<file path="src/rtl/seg_pkg.sv">
// Shared constants and types for the seven-segment scan counter.
// The BCD successor helper keeps the wrap-at-nine rule in one place.
package seg_pkg;

   localparam int          NDIG     = 4;
   localparam logic [3:0]  BCD_MAX  = 4'd9;
   localparam logic [3:0]  AN_RESET = 4'b1110;

   typedef logic [3:0] bcd_t;

   function automatic bcd_t bcd_next(input bcd_t d);
      if (d == BCD_MAX) begin
         return 4'd0;
      end else begin
         return d + 4'd1;
      end
   endfunction

endpackage

</file>
<file path="src/rtl/bcd_digit.sv">
// One BCD decade: increments on INC, clears on CLR (CLR wins).
// CO is combinational so a chain of digits ripples within one cycle.
module bcd_digit
   import seg_pkg::*;
(
   input  logic CLK,
   input  logic RST_N,
   input  logic CLR,
   input  logic INC,
   output bcd_t Q,
   output logic CO
);

   bcd_t q_q;
   bcd_t q_d;

   // Next digit value
   always_comb begin
      q_d = q_q;
      if (CLR) begin
         q_d = 4'd0;
      end else if (INC) begin
         q_d = bcd_next(q_q);
      end else begin
         q_d = q_q;
      end
   end

   // Digit register
   always_ff @(posedge CLK or negedge RST_N) begin
      if (!RST_N) begin
         q_q <= 4'd0;
      end else begin
         q_q <= q_d;
      end
   end

   assign Q  = q_q;
   assign CO = INC && (q_q == BCD_MAX);

endmodule

</file>
<file path="src/rtl/seg_scan_counter.sv">
// Free-running 4-digit BCD counter with a time-multiplexed digit bus
// and one-cold active-low digit selects for a common-anode display.
module seg_scan_counter
   import seg_pkg::*;
#(
   parameter int TICK_DIV   = 50000,
   parameter int STEP_TICKS = 1000
) (
   input  logic                CLK,
   input  logic                RST_N,
   input  logic                EN,
   input  logic                CLR,
   output logic [3:0]          CODE,
   output logic [NDIG-1:0]     AN,
   output logic [4*NDIG-1:0]   COUNT,
   output logic                CARRY
);

   localparam int PW     = (TICK_DIV > 2) ? $clog2(TICK_DIV) : 1;
   localparam int SW     = (STEP_TICKS > 2) ? $clog2(STEP_TICKS) : 1;
   localparam int SCAN_W = $clog2(NDIG);
   localparam logic [PW-1:0] PRESC_LAST = PW'(TICK_DIV - 1);
   localparam logic [SW-1:0] STEP_LAST  = SW'(STEP_TICKS - 1);
   localparam logic [NDIG-1:0] AN_ONE   = NDIG'(1);

   logic [PW-1:0]     presc_q, presc_d;
   logic [SCAN_W-1:0] scan_q,  scan_d;
   logic [SW-1:0]     step_q,  step_d;
   logic [3:0]        code_q,  code_d;
   logic [NDIG-1:0]   an_q,    an_d;
   logic              carry_q, carry_d;
   logic              tick_s;
   logic              step_s;
   logic [4*NDIG-1:0] count_s;

   // Prescaler, scan index and step counter next state
   always_comb begin
      tick_s  = (presc_q == PRESC_LAST);
      step_s  = 1'b0;
      step_d  = step_q;
      if (tick_s) begin
         presc_d = '0;
         scan_d  = scan_q + SCAN_W'(1);
      end else begin
         presc_d = presc_q + PW'(1);
         scan_d  = scan_q;
      end
      // CLR zeroes the step phase and swallows any step on the same cycle
      if (CLR) begin
         step_d = '0;
      end else if (EN && tick_s) begin
         if (step_q == STEP_LAST) begin
            step_d = '0;
            step_s = 1'b1;
         end else begin
            step_d = step_q + SW'(1);
         end
      end else begin
         step_d = step_q;
      end
   end

   for (genvar i = 0; i < NDIG; i++) begin : g_dig
      logic inc_l;
      logic co_l;
      bcd_t q_l;
      if (i == 0) begin : g_first
         assign inc_l = step_s;
      end else begin : g_rest
         assign inc_l = g_dig[i-1].co_l;
      end
      bcd_digit u_digit (
         .CLK   (CLK),
         .RST_N (RST_N),
         .CLR   (CLR),
         .INC   (inc_l),
         .Q     (q_l),
         .CO    (co_l)
      );
      assign count_s[4*i +: 4] = q_l;
   end

   // Output stage: selected nibble, digit select and wrap pulse
   always_comb begin
      carry_d = g_dig[NDIG-1].co_l;
      code_d  = count_s[{scan_q, 2'b00} +: 4];
      an_d    = ~(AN_ONE << scan_q);
   end

   // Control and output registers
   always_ff @(posedge CLK or negedge RST_N) begin
      if (!RST_N) begin
         presc_q <= '0;
         scan_q  <= '0;
         step_q  <= '0;
         code_q  <= 4'd0;
         an_q    <= AN_RESET;
         carry_q <= 1'b0;
      end else begin
         presc_q <= presc_d;
         scan_q  <= scan_d;
         step_q  <= step_d;
         code_q  <= code_d;
         an_q    <= an_d;
         carry_q <= carry_d;
      end
   end

   assign COUNT = count_s;
   assign CODE  = code_q;
   assign AN    = an_q;
   assign CARRY = carry_q;

endmodule

</file>
<file path="config.mk">
export PLATFORM = ihp-sg13g2
export DESIGN_NAME = seg_scan_counter
export DESIGN_NICKNAME = d
export VERILOG_FILES = /design/src/rtl/seg_pkg.sv /design/src/rtl/bcd_digit.sv /design/src/rtl/seg_scan_counter.sv
export SDC_FILE = /design/constraint.sdc
export NUM_CORES = 1
export LEC_CHECK = 0
export ABC_AREA = 1
export BUFFER_PORTS_ARGS = -buffer_cell sg13g2_buf_2
export CAP_MARGIN = 20
export CORE_MARGIN = 18
export CORE_UTILIZATION = 62
export CTS_CLUSTER_DIAMETER = 120
export DETAILED_ROUTE_END_ITERATION = 10
export HOLD_SLACK_MARGIN = 0.12
export PLACE_DENSITY_LB_ADDON = 0.08
export SETUP_SLACK_MARGIN = 0.02
export SYNTH_ARGS = -nofsm -noshare
export SYNTH_HDL_FRONTEND = slang
export SYNTH_SLANG_ARGS = --single-unit
</file>
<file path="constraint.sdc">
create_clock -name CLK -period 3.3 [get_ports CLK]
set_input_delay 0.66 -clock CLK [delete_from_list [all_inputs] [get_ports CLK]]
set_output_delay 0.66 -clock CLK [all_outputs]
set_load 0.05 [all_outputs]
</file>
==> results.sh, run 1 <==
export IMPL_fmax_mhz=590.0
export IMPL_slew_headroom_pct=87.86
export IMPL_ys_types=26
export IMPL_fin_setup_tns_ns=0
export IMPL_p_comb_share_pct=12.3
export IMPL_syn_num_nets=297
export IMPL_drt_iter0_markers=90
export IMPL_numCtsBuffers=9
export IMPL_area_growth_pct=9.368
export IMPL_antenna_found_initial=0
export IMPL_drive_gt1_share_pct=14.96
export IMPL_p_switching_mw=0.2780
export IMPL_power_density_nw_per_um2=263.6
export IMPL_finalClockSkew_ns=0.005493
export IMPL_grtUsageTotal_pct=6.985
export IMPL_power_mw=1.340
export IMPL_period_needed_ns=1.695
export IMPL_die_area_um2=15030
export IMPL_core_um2=7145
export IMPL_synth_compound_area_share_pct=9.050
export IMPL_end_kind="flop"
export IMPL_remaining_drc_errors=0
export IMPL_rsz0062_at_grt="no"
export IMPL_overflow=0
export IMPL_io_pins=29
export IMPL_power_internal_mw=1.062
export IMPL_cp_start_kind="flop"
export IMPL_wirelength_mm=7.335
export IMPL_rows=22
export IMPL_metal3_usage_pct=9.801
export IMPL_synth_comb_area_leader="simple AND/OR/NAND/NOR gates"
export IMPL_hold_viol=0
export IMPL_crit_type="reg -> reg"
export IMPL_placed_cells=329
export IMPL_synthesis_area_um2=4648
export IMPL_switching_share_pct=20.74
export IMPL_outcome="complete, no violations"
export IMPL_h_tree_depth=3
export IMPL_grt_pass1_vias=2040
export IMPL_crit_start="presc_q[0]$_DFF_PN0_"
export IMPL_r2r_setup_slack_ns=1.60
export IMPL_cts_hold_buffers=0
export IMPL_antenna_left=0
export IMPL_dr_wl_metal3_mm=2.919
export IMPL_place_congestion=0.4832
export IMPL_ys_seq_elements=53
export IMPL_wl_metal4_um=161
export IMPL_power_leakage_nw=151.9
export IMPL_clock_sinks=53
export IMPL_clockBufferDepth=2
export IMPL_fin_crit_sh_pct=51.36
export IMPL_seqPwrFrac_pct=70.4
export IMPL_synth_xor_area_share_pct=3.123
export IMPL_worst_hold_slack_ns=0.2857
export IMPL_die_w_um=122.6
export IMPL_clockPowerShare_pct=17.4
export IMPL_wl_metal2_mm=4.255
export IMPL_grt_pass1_wl_mm=12.18
export IMPL_grt_metal2_usage_pct=19.32
export IMPL_io_buffers=28
export IMPL_antenna_cells=0
export IMPL_top_usage_layer="Metal2"
export IMPL_layoutNonFillerInstCount=341
export IMPL_worst_ep_required_time_ns=3.39
export IMPL_yosys_mux_area_fraction_pct=0
export IMPL_final_area_um2=5084
export IMPL_cp_arrival_ns=1.79
export IMPL_hpwl_mm=5.677
export IMPL_grt_max_degree=9
export IMPL_grtUsagemetal4_pct=0.06143
export IMPL_clk_pin_slew_ns=0.05
export IMPL_cts_resized=0
export IMPL_crit_fanout=8
export IMPL_vias=2046
export IMPL_start_util_pct=65.06
export IMPL_yosysSeqAreaShare_pct=55.86
export IMPL_yosysWarningCount=1
export IMPL_drt_first_pass_iters=4
export IMPL_final_nets=344
export IMPL_routed_via_density=6.000
export IMPL_min_path_type="reg -> reg"
export IMPL_placed_area_um2=4937
export IMPL_holdCritStartpoint="presc_q[1]$_DFF_PN0_"
export IMPL_r2r_start="presc_q[0]$_DFF_PN0_"
export IMPL_tap_cells=0
export IMPL_routedWlPerCell_um=21.51
export IMPL_fanout_violations=0
export IMPL_cts_root_buf="buf_4"
export IMPL_drv_cap=0
export IMPL_tritoncts="built"
export IMPL_synth_area_per_cell_um2=15.87
export IMPL_synthSimpleGateAreaFrac_pct=26.15
export IMPL_slew_violations=0
export IMPL_clkLatencyLatePin_ns=0.23
export IMPL_synth_cells=293
export IMPL_peakVddDrop_mv=1.848
export IMPL_cts_setup_buffers=0
export IMPL_tightestPinTransition_ns=0.3044
export IMPL_dieHeight_um=122.6
export IMPL_setup_viol=0
==> flip-flops by register name, indices dropped and copies added, names as in the netlist <==
register and count:
CARRY 1, CODE 4, AN 4, step_q 10, presc_q 16, scan_q 2, g_dig.u_digit.Q 16
==> worst paths after layout <==
| check | end | cells past startpoint |
|---|---|---|
| setup reg to reg | g_dig[1].u_digit.Q[1]$_DFFE_PN0P_ | 11 |
| hold / removal | presc_q[1]$_DFF_PN0_ | 1 |
| min in group asynchronous | g_dig[1].u_digit.Q[3]$_DFFE_PN0P_ | 1 |
| setup / recovery | g_dig[1].u_digit.Q[1]$_DFFE_PN0P_ | 11 |
| max in group asynchronous | g_dig[0].u_digit.Q[0]$_DFFE_PN0P_ | 4 |
| hold reg to reg | presc_q[1]$_DFF_PN0_ | 1 |
==> per-stage QoR <==
step           worst slack (ns)  util, %
6_report                  1.605    71.15
3_3_place_gp              1.644    69.10
2_1_floorplan             1.812        -
4_1_cts                   1.605    71.15
3_5_place_dp              1.626    69.10
5_1_grt                   1.372    71.15
==> area by class of cell <==
class | instances | area [um2]
inverters | 39 | 217.7
clock buffers | 9 | 130.6
repair buffers | 40 | 341.1
clock inverters | 3 | 16.33
multi-input cells | 197 | 1782
fillers | 334 | 2061
flip-flops and latches | 53 | 2596
==> kinds of logic (layout without fill, tap and decap cells) <==
group,after synthesis,in the layout
compound gates,45,45
buf+inv,43,91
simple gates,142,142
xor+xnor,10,10
flops,53,53
==> critical path, stage by stage (launching register included) <==
cell,delay (ns)
dfrbpq_1,0.22
nand2_2,0.08
nor3_2,0.17
nand3_1,0.33
nor2b_2,0.14
nor2_2,0.08
nor2_2,0.08
inv_2,0.06
nor2_2,0.07
buf_1,0.19
nand2_1,0.09
o21ai_1,0.06
==> synthesized netlist by cell type (all sizes together) <==
| library cell | count | area, um2 |
|---|---|---|
| dfrbpq | 53 | 2596 |
| nor2b | 12 | 116.1 |
| nor3 | 12 | 130.6 |
| nand2b | 4 | 41.73 |
| a21oi | 19 | 172.4 |
| o21ai | 19 | 172.4 |
| xor2 | 3 | 43.55 |
| inv | 39 | 217.7 |
| and2 | 3 | 27.22 |
| xnor2 | 7 | 101.6 |
| nand4 | 5 | 54.43 |
| a22oi | 7 | 75.94 |
| nor2 | 33 | 250.4 |
| nand2 | 46 | 341.1 |
| nand3b | 1 | 12.70 |
| nand3 | 23 | 208.7 |
| buf | 4 | 52.62 |
| nor4 | 3 | 32.66 |
==> per-layer routing <==
metal / up-vias / part of all wire [%]
Metal4: 0 / 2.2
Metal1: 1097 / -
Metal2: 908 / 58
Metal5: - / 0
Metal3: 41 / 40
==> power by group through the flow <==
stage / clock network [mW] / logic [mW] / registers (mW)
3_5_place_dp: 0 / 0.165 / 0.955
5_1_grt: 0.263 / 0.177 / 0.946
3_3_place_gp: 0 / 0.163 / 0.954
6_report: 0.233 / 0.164 / 0.943
4_1_cts: 0.241 / 0.166 / 0.943
2_1_floorplan: 0 / 0.0487 / 1.01
==> layout by cell type, fill, tap and decap left out <==
cell,Yosys,final
inv_2,3,3
buf_4,1,9
nand3b_1,1,1
nand4_1,5,5
nor2b_2,2,2
nand3_1,23,23
xnor2_1,7,7
xor2_1,3,3
dfrbpq_1,53,53
nor3_2,3,3
nor3_1,9,9
buf_2,0,28
nor2_2,3,3
nor2_1,30,30
buf_1,2,12
inv_1,36,39
nand2_1,44,44
nand2b_2,1,1
nor4_1,3,3
nor2b_1,10,10
a22oi_1,7,7
nand2_2,2,2
o21ai_1,19,19
and2_1,3,3
a21oi_1,19,19
nand2b_1,3,3
Note: power is estimated with default switching activity, not from simulation.
==> run 2: changes to the inputs <==
Settings changed: ABC_AREA 1 to 0, CORE_UTILIZATION 62 to 58.
Clock period 3.3 ns to 1.7 ns, I/O delays scaled along.
==> run 2 against run 1 <==
Effect of this change: clock power increased by 95%; die area increased by 5.9%; via count is 5.3% lower; sequential power increased by 77%; setup slack got worse by 1.4 ns; routed wire length fell by 1.5%; clock-buffer cell count unchanged; largest power group unchanged.
==> results.sh, run 2 <==
export IMPL_crit_fanout=7
export IMPL_ff2ff_path_depth=8
export IMPL_area_growth_pct=11.77
export IMPL_slew_violations=0
export IMPL_ys_types=28
export IMPL_layoutNonFillerInstCount=322
export IMPL_slew_headroom_pct=88.32
export IMPL_cts_setup_buffers=0
export IMPL_holdCritStartpoint="CLR"
export IMPL_worst_ep_required_time_ns=1.80
export IMPL_hpwl_mm=5.519
export IMPL_clockBufferDepth=2
export IMPL_cp_top_family="simple AND/OR/NAND/NOR gates"
export IMPL_synth_most_common_cell="dfrbpq_1"
export IMPL_grt_max_degree=9
export IMPL_numCtsBuffers=9
export IMPL_vias=1937
export IMPL_cts_resized=0
export IMPL_power_leakage_nw=183.9
export IMPL_clkLatencyLatePin_ns=0.22
export IMPL_worstPathCellList="nand3b_1, or4_1, nor4_2, buf_2, buf_2, nand2_1, or3_1, a21oi_1"
export IMPL_wl_metal2_mm=3.909
export IMPL_rsz0062_at_grt="no"
export IMPL_crit_type="reg -> reg"
export IMPL_yosys_area_top_type="dfrbpq_1"
export IMPL_grtUsageTotal_pct=6.652
export IMPL_io_buffers=28
export IMPL_clock_sinks=53
export IMPL_remaining_drc_errors=0
export IMPL_yosysWarningCount=1
export IMPL_filler_cell_count=373
export IMPL_rows=23
export IMPL_die_area_um2=15920
export IMPL_wl_metal4_um=82
export IMPL_whs_endpoint="step_q[1]$_DFFE_PN0P_"
export IMPL_placed_cells=310
export IMPL_final_cell_mix="dfrbpq_1, buf_2, nor2_1, buf_1"
export IMPL_tightestPinTransition_ns=0.2930
export IMPL_routedWlPerCell_um=22.45
export IMPL_cts_hold_buffers=0
export IMPL_cpPeakStageDelay_ns=0.27
export IMPL_min_path_type="in -> reg"
export IMPL_hold_path_depth=2
export IMPL_hold_viol=0
export IMPL_start_util_pct=60.43
export IMPL_grt_pass1_wl_mm=11.87
export IMPL_finalClockSkew_ns=0.006692
export IMPL_cp_slowest_cell="or4_1"
export IMPL_synth_common_cells="dfrbpq_1, nor2_1, nand2_1"
export IMPL_antenna_left=0
export IMPL_path_common_cell="buf_2"
export IMPL_overflow=0
export IMPL_fmax_mhz=677.5
export IMPL_drive_gt1_share_pct=13.35
export IMPL_syn_num_nets=265
export IMPL_tritoncts="built"
export IMPL_h_tree_depth=3
export IMPL_antenna_cells=0
export IMPL_period_needed_ns=1.476
export IMPL_r2r_setup_slack_ns=0.22
export IMPL_tap_cells=0
export IMPL_ys_seq_elements=53
export IMPL_final_core_util_pct=67.54
export IMPL_place_congestion=0.4467
export IMPL_final_nets=325
export IMPL_drt_first_pass_iters=4
export IMPL_clk_pin_slew_ns=0.05
export IMPL_yosysSeqAreaShare_pct=55.06
export IMPL_dr_wl_metal3_mm=3.237
export IMPL_drv_cap=0
export IMPL_io_pins=29
export IMPL_fanout_violations=0
export IMPL_synth_top_area_share_pct=55.06
export IMPL_crit_reg2reg_capture="g_dig[1].u_digit.Q[1]$_DFFE_PN0P_"
export IMPL_grt_pass1_vias=1988
export IMPL_synth_cells=261
export IMPL_dieHeight_um=126.2
export IMPL_core_um2=7804
export IMPL_drt_iter0_markers=132
export IMPL_setup_viol=0
export IMPL_cp_start_kind="flop"
export IMPL_outcome="complete, no violations"
export IMPL_peakVddDrop_mv=3.626
export IMPL_cp_arrival_ns=1.58
export IMPL_end_kind="flop"
export IMPL_synth_ff_type="dfrbpq_1"
export IMPL_crit_buf_inv=2
export IMPL_synthesis_area_um2=4716
export IMPL_fin_crit_sh_pct=86.82
export IMPL_fin_setup_tns_ns=0
export IMPL_die_w_um=126.2
export IMPL_final_common_cell="dfrbpq_1"
export IMPL_synth_area_leaders="dfrbpq_1, xnor2_1, xor2_1, nor2_1, a21oi_1"
export IMPL_synth_area_per_cell_um2=18.07
export IMPL_r2r_start="step_q[4]$_DFFE_PN0P_"
export IMPL_cts_root_buf="buf_4"
export IMPL_wirelength_mm=7.228
export IMPL_antenna_found_initial=0
export IMPL_routed_via_density=6.016
export IMPL_power_density_nw_per_um2=408.6
run 2: cell types whose count changed in the layout (fill, tap and decap cells not counted), sizes merged, moves of 6 or more:
| cell | delta |
|---|---|
| xor2 | +11 |
| a22oi | -7 |
| nand4 | +6 |
| inv | -23 |
| nand2 | -27 |
| xnor2 | +7 |
| buf | +17 |
| and2 | +7 |
| nand3 | -7 |
| nor2 | -6 |
| o21ai | -6 |
| nor3 | -7 |
run 2: final cells by class:
class	instances	area [um2]	share of cell area [%]
clock buffers	9	130.6	2.478
clock inverters	3	16.33	0.3098
multi-input cells	184	1970	37.38
repair buffers	57	469.9	8.916
inverters	16	87.09	1.652
flip-flops and latches	53	2596	49.26
run 2: how the worst max path moves through the flow:
stage | slack [ns] | to | start | depth (start not counted)
after CTS | 0.18 | g_dig[1].u_digit.Q[1]$_DFFE_PN0P_ | presc_q[0]$_DFF_PN0_ | 8
final | 0.22 | g_dig[1].u_digit.Q[1]$_DFFE_PN0P_ | step_q[4]$_DFFE_PN0P_ | 8
after global routing | 0.07 | g_dig[0].u_digit.Q[2]$_DFFE_PN0P_ | step_q[4]$_DFFE_PN0P_ | 8
after detailed placement | 0.20 | g_dig[1].u_digit.Q[1]$_DFFE_PN0P_ | presc_q[0]$_DFF_PN0_ | 8
after floorplan | 0.16 | g_dig[1].u_digit.Q[2]$_DFFE_PN0P_ | presc_q[1]$_DFF_PN0_ | 8
after global placement | 0.25 | g_dig[2].u_digit.Q[3]$_DFFE_PN0P_ | presc_q[0]$_DFF_PN0_ | 8
run 2: power by group:
part | switching, mW | internal, mW
Clock | 0.253 | 0.201
Combinational | 0.0233 | 0.00697
Sequential | 0.000000000000000181 | 1.67
run 2: stage by stage:
step           setup slack [ns]  area (um2)  power, mW  hold slack, ns
3_3_place_gp             0.2530        5122      1.724          0.2700
2_1_floorplan            0.1585        4716      1.699          0.2590
6_report                 0.2240        5271      2.153          0.2673
5_1_grt                 0.06612        5271      2.210          0.2618
3_5_place_dp             0.1954        5122      1.724          0.2705
4_1_cts                  0.1813        5269      2.167          0.2621
run 2: logic make-up (layout without fill, tap and decap cells):
group,after synthesis,in the layout,share of synthesized area (%)
muxes,4,4,3.232
DFF,53,53,55.06
buffers and inverters,24,85,3.155
xor gates and xnor gates,28,28,8.619
AOI/OAI and AO/OA,32,32,6.310
and+or+nand+nor,120,120,23.62
run 2: layer usage:
layer	vias up	global-route usage [%]	part of all wire, %
Metal5	-	0	0
Metal4	0	0	1.1
Metal2	856	17.18	54
Metal1	1057	-	-
Metal3	24	10.29	45
==> run 3: changes to the inputs <==
Settings changed: ABC_AREA 0 to 1.
==> run 3 against run 2 <==
Effect of this change: sequential power rose by 9.6%; total power rose by 21%; register-to-register slack got worse by 0.04 ns; clock-buffer cell count did not move; sequential share of layout area rose by 1.3 points; critical path type unchanged; largest power group unchanged; highest routed layer unchanged.
==> results.sh, run 3 (synthesis gave the netlist of run 1 again) <==
export IMPL_crit_start="presc_q[0]$_DFF_PN0_"
export IMPL_drive_gt1_share_pct=15.56
export IMPL_r2r_start="presc_q[0]$_DFF_PN0_"
export IMPL_routed_via_density=5.899
export IMPL_overflow=0
export IMPL_clockBufferDepth=2
export IMPL_numCtsBuffers=9
export IMPL_fanout_violations=0
export IMPL_antenna_left=0
export IMPL_regArea_um2=2596
export IMPL_crit_reg2reg_capture="presc_q[15]$_DFF_PN0_"
export IMPL_drt_iter0_markers=102
export IMPL_dieHeight_um=125.5
export IMPL_grtUsageTotal_pct=7.122
export IMPL_worst_hold_slack_ns=0.2860
export IMPL_outcome="complete, no violations"
export IMPL_grt_max_degree=9
export IMPL_wl_metal2_mm=4.162
export IMPL_power_mw=2.615
export IMPL_slew_violations=0
export IMPL_rsz0062_at_grt="no"
export IMPL_final_cell_mix="dfrbpq_1, nand2_1, inv_1, nor2_1, buf_2"
export IMPL_tightestPinTransition_ns=0.2311
export IMPL_worst_ep_required_time_ns=1.81
export IMPL_start_util_pct=59.89
export IMPL_clock_sinks=53
export IMPL_drt_first_pass_iters=4
export IMPL_place_congestion=0.4835
export IMPL_die_w_um=125.5
export IMPL_finalClockSkew_ns=0.009488
export IMPL_cts_hold_buffers=0
export IMPL_peakVddDrop_mv=5.981
export IMPL_cts_resized=0
export IMPL_drv_cap=0
export IMPL_fin_crit_sh_pct=89.01
export IMPL_r2r_setup_slack_ns=0.19
export IMPL_preCtsSetupSlack_ns=0.1614
export IMPL_multi_input_comb_area_um2=1782
export IMPL_io_pins=29
export IMPL_clkLatencyLatePin_ns=0.24
export IMPL_final_common_cell="dfrbpq_1"
export IMPL_wirelength_mm=7.466
export IMPL_fmax_mhz=660.9
export IMPL_period_needed_ns=1.513
export IMPL_tritoncts="built"
export IMPL_h_tree_depth=3
export IMPL_io_buffers=28
export IMPL_filler_cell_count=399
export IMPL_crit_type="reg -> reg"
export IMPL_grt_pass1_vias=2060
export IMPL_cp_start_kind="flop"
export IMPL_final_core_util_pct=66.20
export IMPL_setup_worst_path_end="presc_q[15]$_DFF_PN0_"
export IMPL_clk_pin_slew_ns=0.05
export IMPL_setup_viol=0
export IMPL_top_layer_used="Metal4"
export IMPL_grt_pass1_wl_mm=12.57
export IMPL_dr_wl_metal3_mm=3.162
export IMPL_cp_arrival_ns=1.62
export IMPL_power_density_nw_per_um2=508.8
export IMPL_crit_fanout=5
export IMPL_cts_setup_buffers=0
export IMPL_remaining_drc_errors=0
export IMPL_core_um2=7762
export IMPL_die_area_um2=15760
export IMPL_slew_headroom_pct=90.78
export IMPL_vias=2047
export IMPL_ff2ff_path_depth=10
export IMPL_cts_root_buf="buf_4"
export IMPL_final_setup_worst_slack_ns=0.1869
export IMPL_power_leakage_nw=185.0
export IMPL_hold_viol=0
export IMPL_hpwl_mm=5.656
export IMPL_area_growth_pct=10.54
export IMPL_routedWlPerCell_um=21.52
export IMPL_rows=23
export IMPL_final_nets=350
export IMPL_end_kind="flop"
export IMPL_fin_setup_tns_ns=0
export IMPL_antenna_found_initial=0
export IMPL_wl_metal4_um=141
export IMPL_min_path_type="reg -> reg"
export IMPL_tap_cells=0
export IMPL_antenna_cells=0
[run 3: cell count changes in the layout (fill, tap and decap cells not counted), sizes merged, moves of 4 or more]
cell	previous run	this run
buf	66	55
xor2	14	3
nor2	27	33
o21ai	13	19
nand2	19	46
or3	4	0
mux4	4	0
nor3	5	12
a22oi	0	7
and2	10	3
nand3	16	23
nand4	11	5
inv	19	42
xnor2	14	7
[run 3: per-layer routing]
metal / global-route usage [%] / vias up
Metal1: - / 1112
Metal5: 0 / -
Metal2: 19.22 / 899
Metal4: 0 / 0
Metal3: 10.41 / 36
[run 3: cell type report]
class,instances,share of cell area (%)
Sequential cell,53,50.53
Multi-Input combinational cell,197,34.68
Timing Repair Buffer,46,7.698
Inverter,39,4.237
Clock buffer,9,2.542
Clock inverter,3,0.3178
[run 3: worst min path at each step]
stage	startpoint	cells after the start	end
2_1_floorplan	presc_q[1]$_DFF_PN0_	1	presc_q[1]$_DFF_PN0_
6_report	presc_q[1]$_DFF_PN0_	1	presc_q[1]$_DFF_PN0_
5_1_grt	presc_q[0]$_DFF_PN0_	1	presc_q[0]$_DFF_PN0_
4_1_cts	presc_q[1]$_DFF_PN0_	1	presc_q[1]$_DFF_PN0_
3_5_place_dp	presc_q[1]$_DFF_PN0_	1	presc_q[1]$_DFF_PN0_
3_3_place_gp	presc_q[0]$_DFF_PN0_	1	presc_q[0]$_DFF_PN0_
[run 3: power by group]
| group | internal [mW] | switching, mW |
|---|---|---|
| logic | 0.0914 | 0.228 |
| registers | 1.77 | 0.0588 |
| clock network | 0.201 | 0.265 |
| total | 2.06 | 0.552 |
[run 3: worst max-delay path, cell delays in order (launching register included)]
cell and delay (ns):
dfrbpq_1 0.22, nand2_2 0.09, nor3_2 0.17, nand4_1 0.18, nor3_2 0.18, nand3_1 0.13
buf_4 0.10, nor3_2 0.13, nand2_2 0.08, nand2b_2 0.03, nor2b_2 0.10
[run 3: stage by stage]
step,instance area [um2],std cells
2_1_floorplan,4648,293
3_3_place_gp,4970,333
3_5_place_dp,4970,333
4_1_cts,5117,345
5_1_grt,5138,347
6_report,5138,347
